[src/rtl/pe_elastic_reg.sv]
// pe_elastic_reg: valid/ready handshaked register stage with DEPTH entries of WIDTH bits.
// It absorbs back-pressure between PE pipeline stages without dropping words.
// It provides a synchronous flush and an occupancy count.
// The head entry is held in a dedicated output register, so there is no fall-through.
// in_ready depends only on registered occupancy.
module pe_elastic_reg #(
  parameter int                 WIDTH       = 32,
  parameter int                 DEPTH       = 2,
  parameter logic [WIDTH-1:0]   RESET_VALUE = {WIDTH{1'b0}},
  localparam int                CW          = $clog2(DEPTH + 1)
) (
  input  logic             clock,
  input  logic             reset,
  input  logic             flush,
  input  logic             in_valid,
  output logic             in_ready,
  input  logic [WIDTH-1:0] in_data,
  output logic             out_valid,
  input  logic             out_ready,
  output logic [WIDTH-1:0] out_data,
  output logic [CW-1:0]    count
);

  localparam int             PW         = (DEPTH > 1) ? $clog2(DEPTH) : 1;
  localparam logic [CW-1:0]  FULL_COUNT = CW'(DEPTH);
  localparam logic [CW-1:0]  ONE_COUNT  = CW'(1);
  localparam logic [PW-1:0]  LAST_PTR   = PW'(DEPTH - 1);

  logic [WIDTH-1:0] mem_q [DEPTH];
  logic [WIDTH-1:0] mem_d [DEPTH];
  logic [CW-1:0]    count_q, count_d;
  logic [PW-1:0]    wr_ptr_q, wr_ptr_d;
  logic [PW-1:0]    rd_ptr_q, rd_ptr_d;
  logic [PW-1:0]    rd_ptr_next;
  logic [WIDTH-1:0] out_data_q, out_data_d;
  logic             push;
  logic             pop;

  // Pointers wrap at DEPTH-1, so DEPTH need not be a power of two.
  function automatic logic [PW-1:0] ptr_inc(input logic [PW-1:0] p);
    if (p == LAST_PTR) begin
      return '0;
    end
    return p + 1'b1;
  endfunction

  assign in_ready    = (count_q != FULL_COUNT);
  assign out_valid   = (count_q != '0);
  assign out_data    = out_data_q;
  assign count       = count_q;
  assign push        = in_valid & in_ready;
  assign pop         = out_valid & out_ready;
  assign rd_ptr_next = ptr_inc(rd_ptr_q);

  // Next-state for occupancy, pointers and the registered head; flush discards everything.
  always_comb begin
    count_d    = count_q;
    wr_ptr_d   = wr_ptr_q;
    rd_ptr_d   = rd_ptr_q;
    out_data_d = out_data_q;
    if (flush) begin
      count_d    = '0;
      wr_ptr_d   = '0;
      rd_ptr_d   = '0;
      out_data_d = RESET_VALUE;
    end else begin
      if (push) begin
        wr_ptr_d = ptr_inc(wr_ptr_q);
      end
      if (pop) begin
        rd_ptr_d = rd_ptr_next;
      end
      case ({push, pop})
        2'b10:   count_d = count_q + ONE_COUNT;
        2'b01:   count_d = count_q - ONE_COUNT;
        default: count_d = count_q;
      endcase
      if (pop && (count_q > ONE_COUNT)) begin
        out_data_d = mem_q[rd_ptr_next];
      end else if (push && ((count_q == '0) || (pop && (count_q == ONE_COUNT)))) begin
        out_data_d = in_data;
      end
    end
  end

  // Storage write: every accepted word lands at the write pointer; a flushed push is dropped.
  always_comb begin
    mem_d = mem_q;
    if (push && !flush) begin
      mem_d[wr_ptr_q] = in_data;
    end
  end

  // Storage array carries no reset; occupancy alone decides which entries are meaningful.
  always_ff @(posedge clock) begin
    mem_q <= mem_d;
  end

  // Control registers with synchronous active-high reset taking priority over everything.
  always_ff @(posedge clock) begin
    if (reset) begin
      count_q    <= '0;
      wr_ptr_q   <= '0;
      rd_ptr_q   <= '0;
      out_data_q <= RESET_VALUE;
    end else begin
      count_q    <= count_d;
      wr_ptr_q   <= wr_ptr_d;
      rd_ptr_q   <= rd_ptr_d;
      out_data_q <= out_data_d;
    end
  end

endmodule
[config.mk]
export PLATFORM = ihp-sg13g2
export DESIGN_NAME = pe_elastic_reg
export DESIGN_NICKNAME = d
export VERILOG_FILES = /design/src/rtl/pe_elastic_reg.sv
export SDC_FILE = /design/constraint.sdc
export NUM_CORES = 1
export LEC_CHECK = 0
export BUFFER_PORTS_ARGS = -buffer_cell sg13g2_buf_2
export CORE_MARGIN = 18
export CORE_UTILIZATION = 50
export CTS_CLUSTER_DIAMETER = 40
export CTS_CLUSTER_SIZE = 4
export DETAILED_ROUTE_END_ITERATION = 6
export GPL_TIMING_DRIVEN = 1
export PLACE_DENSITY = 0.77
export SETUP_SLACK_MARGIN = 0.4
export SLEW_MARGIN = 20
export SYNTH_ARGS = -nofsm -noshare
export SYNTH_HDL_FRONTEND = slang
export SYNTH_SLANG_ARGS = --single-unit
[constraint.sdc]
create_clock -name clock -period 2.8 [get_ports clock]
set_input_delay 0.28 -clock clock [delete_from_list [all_inputs] [get_ports clock]]
set_output_delay 0.28 -clock clock [all_outputs]
set_load 0.01 [all_outputs]
==> results of run 1 <==
## metal layers
metal / part of all wire (%) / vias to the layer above
Metal1: - / 1645
Metal3: 46 / 12
Metal2: 54 / 1284
Metal4: 0.37 / 0
Metal5: 0 / -
## worst max-delay path: cells and delay by family, from the launching register on
family | cells | cell delay [ns]
buffers and inverters | 2 | 0.46
and+or+nand+nor | 2 | 0.59
muxes | 1 | 0.17
DFF | 1 | 0.22
## flip-flops by register name (all words and copies together) (netlist names)
register,cells
out_data,32
wr_ptr_q,1
rd_ptr_q,1
count,2
mem_q,64
## how the worst min path moves through the flow
| stage | start | endpoint | slack (ns) |
|---|---|---|---|
| global route | in_data[8] | mem_q[8] | 0.12 |
| finish | in_data[26] | mem_q[58] | 0.15 |
| global placement | out_data[17] | out_data[17] | 0.29 |
| detailed placement | out_data[26] | out_data[26] | 0.29 |
| CTS | in_data[22] | mem_q[54] | 0.13 |
| floorplan | mem_q[6] | mem_q[6] | 0.30 |
## logic make-up (layout without fill, tap and decap cells)
family / Yosys count / after routing / synth area share [%]
other: 1 / 100 / 0.0848
buffers and inverters: 63 / 163 / 6.36
multiplexers: 128 / 128 / 27.2
AND/OR/NAND/NOR: 47 / 47 / 4.43
AO/OA/AOI/OAI: 40 / 40 / 4.41
XOR/XNOR: 2 / 2 / 0.339
flip-flops: 100 / 100 / 57.2
## area by class of cell
type	instances	area (um2)
inverter	37	201
clock inverter	12	65.3
fill	845	6540
sequential	100	4900
multi-input combinational	217	3110
tie	100	726
timing repair buffer	97	844
clock buffer	17	392
## cell usage in the layout, fill, tap and decap left out
master	n
o21ai_1	33
buf_1	23
mux2_1	126
nor3_1	1
a21o_1	2
nor3_2	1
a21oi_1	3
a221oi_1	1
or2_2	1
buf_2	73
nor2_1	2
a22oi_1	1
buf_4	2
dfrbpq_1	100
nand2b_1	1
xor2_1	1
buf_8	16
nand2b_2	1
or2_1	3
nand2_1	34
inv_1	49
xnor2_1	1
tiehi	100
nand4_1	1
mux2_2	2
nor2b_1	1
nand2_2	1
## metrics by stage
step           area [um2]  hold slack [ns]  instances
2_1_floorplan        9280            0.299        480
3_3_place_gp         9780            0.287        551
3_5_place_dp         9780            0.288        551
4_1_cts             10200            0.133        580
5_1_grt             10200            0.117        580
6_report            10200            0.151        580
## power by group through the flow
stage	clock network, mW	registers [mW]	logic (mW)
after global routing	0.874	2.29	0.359
after global placement	0	2.29	0.311
after floorplan	0	2.28	0.255
after detailed placement	0	2.30	0.320
after CTS	0.821	2.28	0.325
final	0.803	2.28	0.324
==> flow_metrics.py, run 1 <==
metrics = {
    "routing": {
        "routed_via_density": 5.07,
        "dr.pass1.iters": 4,
        "drtIter0Drc": 137,
        "drcViolationCount": 0,
        "postRouteAntennaNets": 0,
        "wirelength_mm": 13.4,
        "wl_metal3_mm": 6.16,
        "wl_metal2_mm": 7.20,
        "wl_per_cell_um": 23.1,
        "metal4_length_um": 49,
        "vias": 2941,
    },
    "die": {
        "die_x_um": 167,
        "core-area_mm2": 0.0168,
        "initial_core_util_pct": 51.0,
        "std_cell_rows": 34,
        "io_pins": 73,
        "taps": 0,
        "dieArea_mm2": 0.0278,
        "die_y_um": 167,
    },
    "clock_network": {
        "cts_root_buffer": "buf_4",
        "cts_setup_buffers": 0,
        "insertion_delay_ns": 0.33,
        "cts-resized-gates": 0,
        "clk_transition_reported_paths_ns": 0.04,
        "cts_hold_buf": 0,
        "cts_tree": "done",
        "numCtsBuffers": 17,
        "clockBufferDepth": 2,
        "htreeDepth": 4,
        "cts_sinks": 100,
    },
    "worst_setup_path": {
        "rrSetupSlack_ns": 1.24,
        "worstReg2RegEnd": "mem_q[13]",
        "critical_path.startpoint": "count[0]",
        "path_max_fanout": 8,
        "cp.required_ns": 3.01,
        "slowest_stage": "nand4_1",
        "endpoint_kind": "flop",
        "cp-endpoint": "mem_q[13]",
        "startpoint_type": "flop",
        "ff2ff_path_depth": 5,
        "worstPathArrival_ns": 1.78,
        "crit_chain": "nand2b_2, nand4_1, buf_2, buf_1, mux2_1",
        "rr_startpoint": "count[0]",
        "slowest_delay_ns": 0.46,
        "critical_path_class": "flop to flop",
    },
    "synthesis": {
        "synth_cell_types": 27,
        "synth.top_cell.area_share_pct": 57.2,
        "synth.most_common_cell": "mux2_1",
        "synth_common_cells": "mux2_1, dfrbpq_1, inv_1",
        "yosysTopAreaCell": "dfrbpq_1",
        "syn_area_per_cell_um2": 22.5,
        "yosysWarnings": 1,
        "synth-seq-cells": 100,
        "ys.flop_type": "dfrbpq_1",
        "synthTopCellsByArea": "dfrbpq_1, mux2_1, o21ai_1, nand2_1, inv_1",
        "synth_area_mm2": 0.00856,
        "synthCells": 381,
        "synth_seq_area_share_pct": 57.2,
    },
    "sta": {
        "setup-violations-final": 0,
        "rsz0062_at_grt": "false",
        "min_period_over_period_pct": 55.9,
        "drv_fanout": 1,
        "hold_viol": 0,
        "skew_ns": 0.00232,
        "fmax_mhz": 639,
        "layout_setup_ws_ns": 1.24,
        "drv_slew": 0,
        "tightest_slew_ns": 0.531,
        "period_needed_ns": 1.56,
        "tns_ns": 0,
        "relSlewSlack_pct": 78.8,
    },
    "power": {
        "p_sw_mw": 0.549,
        "clockPowerShare_pct": 23.6,
        "combPwrFrac_pct": 9.5,
        "seqPwrFrac_pct": 66.9,
        "power_mw": 3.41,
        "p_sw_share_pct": 16.1,
        "ir_drop_mv": 6.70,
        "p_leak_nw": 469,
        "pwr_density_cell_mw_per_mm2": 333,
        "p_int_mw": 2.86,
    },
    "status": {
        "status": "finished, violations left",
        "violations": "fanout limit",
    },
    "placed_design": {
        "place_ws_ns": 1.17,
        "dpl.hpwl_mm": 10.3,
        "gp_congestion": 0.499,
        "portBuffers": 72,
    },
    "grt": {
        "metal3_usage_pct": 11.3,
        "grt_usage_pct": 6.75,
        "grt_pass1_wl_mm": 21.6,
        "grt.overflow.total": 0,
        "grt_antenna_before_repair": 0,
        "grt_start_max_net_pins": 17,
        "grt_use_metal2_pct": 16.3,
        "grt_pass1_vias": 3373,
        "busiest_layer": "Metal2",
        "gr-usage-metal4_pct": 0,
    },
    "cells_and_area": {
        "final_util_pct": 61.0,
        "n_antenna_cell": 0,
        "layout-drive-gt1-share_pct": 16.7,
        "syn_to_final_growth_pct": 19.6,
        "nets": 607,
    },
    "min_path": {
        "min-delay-path-class": "input pin to flop",
        "min_delay_path_depth": 2,
    },
    "run": {
        "maxCapViolations": 0,
    },
}
(Power assumes the default switching activity.)
==> inputs of run 2 (changes only) <==
--- a/config.mk
+++ b/config.mk
@@ -12,7 +12,7 @@
 export CTS_CLUSTER_SIZE = 4
 export DETAILED_ROUTE_END_ITERATION = 6
 export GPL_TIMING_DRIVEN = 1
-export PLACE_DENSITY = 0.77
+export PLACE_DENSITY = 0.8
 export SETUP_SLACK_MARGIN = 0.4
 export SLEW_MARGIN = 20
 export SYNTH_ARGS = -nofsm -noshare
==> constraint.sdc (replaced) <==
create_clock -name clock -period 1.4 [get_ports clock]
set_input_delay 0.14 -clock clock [delete_from_list [all_inputs] [get_ports clock]]
set_output_delay 0.14 -clock clock [all_outputs]
set_load 0.01 [all_outputs]
==> flow_metrics.py, run 2 (synthesis gave the netlist of run 1 again) <==
metrics = {
    "status": {
        "status": "finished, violations left",
        "violations": "fanout limit",
    },
    "grt": {
        "metal3_usage_pct": 10.7,
        "grt_start_max_net_pins": 17,
        "grt.overflow.total": 0,
        "gr-usage-metal4_pct": 0,
        "grt_usage_pct": 7.17,
        "grt_pass1_wl_mm": 22.8,
        "grt_antenna_before_repair": 0,
        "grt_pass1_vias": 3523,
        "grt_use_metal2_pct": 19.0,
        "busiest_layer": "Metal2",
    },
    "routing": {
        "wl_per_cell_um": 23.4,
        "drcViolationCount": 0,
        "dr.pass1.iters": 4,
        "vias": 3290,
        "wirelength_mm": 15.0,
        "drtIter0Drc": 192,
        "routed_via_density": 5.13,
        "postRouteAntennaNets": 0,
    },
    "sta": {
        "period_needed_ns": 1.11,
        "fmax_mhz": 898,
        "tightest_slew_ns": 0.241,
        "min_period_over_period_pct": 79.6,
        "worst_hold_slack_ns": 0.0278,
        "tns_ns": 0,
        "drv_slew": 0,
        "drv_fanout": 1,
        "relSlewSlack_pct": 90.4,
        "hold_viol": 0,
        "setup-violations-final": 0,
        "skew_ns": 0.00764,
        "rsz0062_at_grt": "true",
    },
    "die": {
        "die_y_um": 167,
        "io_pins": 73,
        "initial_core_util_pct": 51.0,
        "std_cell_rows": 34,
        "die_x_um": 167,
        "taps": 0,
        "dieArea_mm2": 0.0278,
        "core-area_mm2": 0.0168,
    },
    "cells_and_area": {
        "n_antenna_cell": 0,
        "regMostFlops": "mem_q",
        "largest_register_ffs": 64,
        "fill_cells": 729,
        "layout-drive-gt1-share_pct": 23.6,
        "final_common_cell": "mux2_1",
        "layout_common_cells": "mux2_1, tiehi, dfrbpq_1",
        "nets": 665,
        "syn_to_final_growth_pct": 34.1,
    },
    "worst_setup_path": {
        "endpoint_kind": "flop",
        "worstPathArrival_ns": 1.32,
        "path_max_fanout": 6,
        "cp.required_ns": 1.60,
        "rrSetupSlack_ns": 0.29,
        "critical_path_class": "flop to flop",
        "startpoint_type": "flop",
    },
    "clock_network": {
        "insertion_delay_ns": 0.34,
        "clockBufferDepth": 2,
        "cts_tree": "done",
        "clk_transition_reported_paths_ns": 0.04,
        "numCtsBuffers": 17,
        "cts_sinks": 100,
        "htreeDepth": 4,
        "cts_root_buffer": "buf_4",
    },
    "placed_design": {
        "dpl.hpwl_mm": 10.8,
        "gp_congestion": 0.488,
        "portBuffers": 72,
    },
    "power": {
        "ir_drop_mv": 10.1,
        "p_leak_nw": 429,
        "pwr_density_cell_mw_per_mm2": 607,
    },
    "run": {
        "maxCapViolations": 0,
    },
    "min_path": {
        "min-delay-path-class": "input pin to flop",
    },
}
## run 2: cell count changes in the layout (fill, tap and decap cells not counted), sizes merged
cell / before / now
dlygate4sd3: 0 / 29
buf: 114 / 146
## run 2: power by group
group	total, mW	switching (mW)	internal, mW
logic	0.780	0.269	0.511
registers	4.56	0.145	4.41
clock network	1.63	0.722	0.913
## run 2: path summary, 6_finish.rpt
check               from           end  depth (start not counted)
min reg2reg  out_data[8]   out_data[8]                          2
max reg2reg     count[1]  out_data[25]                          7
max             count[1]  out_data[25]                          7
min          in_data[31]     mem_q[31]                          2
## run 2: timing repair
| item | CTS | global route |
|---|---|---|
| endpoints found under the setup margin | 81 | 96 |
| hold endpoints to repair | 18 | 27 |
| hold buffers | 14 | 15 |
| setup buffers | 15 | 10 |
| resized for setup | 35 | 43 |
| pin swaps | 5 | 4 |
## run 2: through the flow
step / instance area [um2] / setup WS, ns / util [%] / instances / power (mW)
final: 11500 / 0.286 / 68.4 / 641 / 6.97
after global routing: 11500 / 0.210 / 68.4 / 641 / 7.22
after CTS: 10800 / 0.306 / 64.5 / 616 / 6.94
after detailed placement: 9860 / 0.161 / 58.8 / 555 / 5.25
after global placement: 9860 / 0.251 / 58.8 / 555 / 5.21
after floorplan: 9280 / 0.364 / - / 480 / 5.07
## run 2: layout make-up
| class | instances | area (um2) | area share, % |
|---|---|---|---|
| Clock buffer | 20 | 414 | 3.60 |
| Clock inverter | 12 | 65.3 | 0.569 |
| Inverter | 37 | 201 | 1.75 |
| Multi-Input combinational cell | 217 | 3180 | 27.7 |
| Sequential cell | 100 | 4900 | 42.7 |
| Tie cell | 100 | 726 | 6.32 |
| Timing Repair Buffer | 155 | 2000 | 17.4 |
## run 2: metal layers
metal	wire length, um	up-vias
Metal1	-	1773
Metal2	8630	1465
Metal3	6130	52
Metal4	227	0
Metal5	0	-
## run 2: worst max-delay path, cell delays in order (launching register included)
cell,delay [ns]
dfrbpq_2,0.20
or2_2,0.16
a221oi_1,0.18
buf_2,0.17
buf_8,0.09
buf_2,0.07
nand2_2,0.05
o21ai_1,0.05
==> inputs of run 3 (changes only) <==
--- a/config.mk
+++ b/config.mk
@@ -12,7 +12,7 @@
 export CTS_CLUSTER_SIZE = 4
 export DETAILED_ROUTE_END_ITERATION = 6
 export GPL_TIMING_DRIVEN = 1
-export PLACE_DENSITY = 0.8
+export PLACE_DENSITY = 0.77
 export SETUP_SLACK_MARGIN = 0.4
 export SLEW_MARGIN = 20
 export SYNTH_ARGS = -nofsm -noshare
==> constraint.sdc (replaced) <==
create_clock -name clock -period 1.1 [get_ports clock]
set_input_delay 0.11 -clock clock [delete_from_list [all_inputs] [get_ports clock]]
set_output_delay 0.11 -clock clock [all_outputs]
set_load 0.01 [all_outputs]
==> flow_metrics.py, run 3 (synthesis gave the netlist of run 1 again) <==
metrics = {
    "die": {
        "taps": 0,
        "die_x_um": 167,
        "dieArea_mm2": 0.0278,
        "die_y_um": 167,
        "std_cell_rows": 34,
        "initial_core_util_pct": 51.0,
        "core-area_mm2": 0.0168,
        "io_pins": 73,
    },
    "clock_network": {
        "clk_transition_reported_paths_ns": 0.04,
        "clockBufferDepth": 2,
        "cts_root_buffer": "buf_4",
        "htreeDepth": 4,
        "cts_tree": "done",
        "numCtsBuffers": 17,
        "cts_sinks": 100,
        "insertion_delay_ns": 0.34,
    },
    "sta": {
        "rsz0062_at_grt": "true",
        "worst_hold_slack_ns": 0.0647,
        "skew_ns": 0.00568,
        "relSlewSlack_pct": 92.4,
        "tightest_slew_ns": 0.191,
        "layout_setup_ws_ns": 0.0195,
        "fmax_mhz": 925,
        "setup-violations-final": 0,
        "min_period_over_period_pct": 98.2,
        "period_needed_ns": 1.08,
        "drv_fanout": 1,
        "hold_viol": 0,
        "drv_slew": 0,
    },
    "cells_and_area": {
        "final_common_cell": "mux2_1",
        "nets": 712,
        "syn_to_final_growth_pct": 45.3,
        "largest_register_ffs": 64,
        "n_antenna_cell": 0,
        "fill_cells": 642,
        "layout-drive-gt1-share_pct": 28.6,
        "layout_common_cells": "mux2_1, tiehi, dfrbpq_1",
        "regMostFlops": "mem_q",
    },
    "routing": {
        "wirelength_mm": 16.1,
        "wl_per_cell_um": 23.3,
        "routed_via_density": 4.99,
        "drtIter0Drc": 160,
        "drcViolationCount": 0,
        "dr.pass1.iters": 4,
        "postRouteAntennaNets": 0,
        "vias": 3432,
    },
    "placed_design": {
        "dpl.hpwl_mm": 11.0,
        "gp_congestion": 0.490,
        "portBuffers": 72,
        "place_ws_ns": -0.0428,
    },
    "worst_setup_path": {
        "path_max_fanout": 6,
        "critical_path_class": "flop to flop",
        "cp.required_ns": 1.32,
        "startpoint_type": "flop",
        "endpoint_kind": "flop",
        "worstPathArrival_ns": 1.30,
    },
    "grt": {
        "grt.overflow.total": 0,
        "grt_antenna_before_repair": 0,
        "grt_start_max_net_pins": 17,
        "grt_usage_pct": 7.79,
        "grt_pass1_vias": 3753,
        "grt_pass1_wl_mm": 24.8,
    },
    "status": {
        "status": "finished, violations left",
        "violations": "fanout limit",
    },
    "power": {
        "p_leak_nw": 397,
        "ir_drop_mv": 6.59,
        "pwr_density_cell_mw_per_mm2": 724,
    },
    "run": {
        "maxCapViolations": 0,
    },
    "min_path": {
        "min-delay-path-class": "input pin to flop",
    },
}
run 3: cell types whose count changed in the layout (fill, tap and decap cells not counted), moves of 2 or more:
| cell | previous run | this run |
|---|---|---|
| dfrbpq_2 | 2 | 14 |
| buf_16 | 6 | 8 |
| dfrbpq_1 | 98 | 86 |
| buf_1 | 22 | 49 |
| buf_8 | 27 | 54 |
| nand2_1 | 16 | 1 |
| buf_2 | 83 | 70 |
| dlygate4sd3_1 | 29 | 32 |
| nand2_2 | 19 | 34 |
run 3: layout make-up:
cell class                      count  area (um2)  share of cell area [%]
Inverter                           37         203                    1.63
Sequential cell                   100        4920                    39.6
Clock buffer                       20         414                    3.33
Multi-Input combinational cell    217        3240                    26.1
Tie cell                          100         726                    5.83
Clock inverter                     12        65.3                   0.525
Timing Repair Buffer              202        2870                    23.0
run 3: metrics by stage:
| step | instance area, um2 | total power [mW] | std cells | util [%] | setup TNS (ns) |
|---|---|---|---|---|---|
| floorplan | 9510 | 6.47 | 480 | - | 0 |
| detailed placement | 10200 | 6.72 | 561 | 60.7 | -0.696 |
| global route | 12400 | 9.33 | 688 | 74.1 | -0.283 |
| finish | 12400 | 9.00 | 688 | 74.1 | 0 |
| CTS | 12100 | 8.96 | 674 | 72.1 | 0 |
| global placement | 10200 | 6.67 | 561 | 60.7 | 0 |
run 3: repair_timing:
action / 4_1_cts / 5_1_grt
resized for setup: 53 / 30
endpoints found under the hold margin: 64 / 0
hold buffers: 32 / 0
setup buffers: 49 / 14
pin swaps: 3 / 6
endpoints found under the setup margin: 135 / 136
run 3: final timing paths:
kind | end | from | cells after the start | slack [ns]
worst max-delay path | mem_q[53] | count[1] | 8 | 0.02
worst min-delay path | count[1] | out_ready | 3 | 0.06
worst max register to register | mem_q[53] | count[1] | 8 | 0.02
worst min register to register | mem_q[15] | mem_q[15] | 1 | 0.32
run 3: critical path, stage by stage (launching register included):
cell	delay, ns
dfrbpq_2	0.20
buf_1	0.08
nand2b_2	0.05
nand2_2	0.06
nor3_2	0.13
buf_8	0.14
buf_16	0.08
buf_16	0.07
mux2_1	0.15
run 3: metal layers:
layer | vias up | wire length, um | share of wire, % | global-route usage (%)
Metal2 | 1520 | 9350 | 58 | 20.5
Metal5 | - | 0 | 0 | 0
Metal1 | 1872 | - | - | -
Metal3 | 40 | 6550 | 41 | 11.7
Metal4 | 0 | 158 | 0.98 | 0
run 3: power by group:
part	internal, mW	switching (mW)	total, mW
sequential	5.62	0.194	5.82
clock	1.16	0.927	2.09
combinational	0.729	0.368	1.10
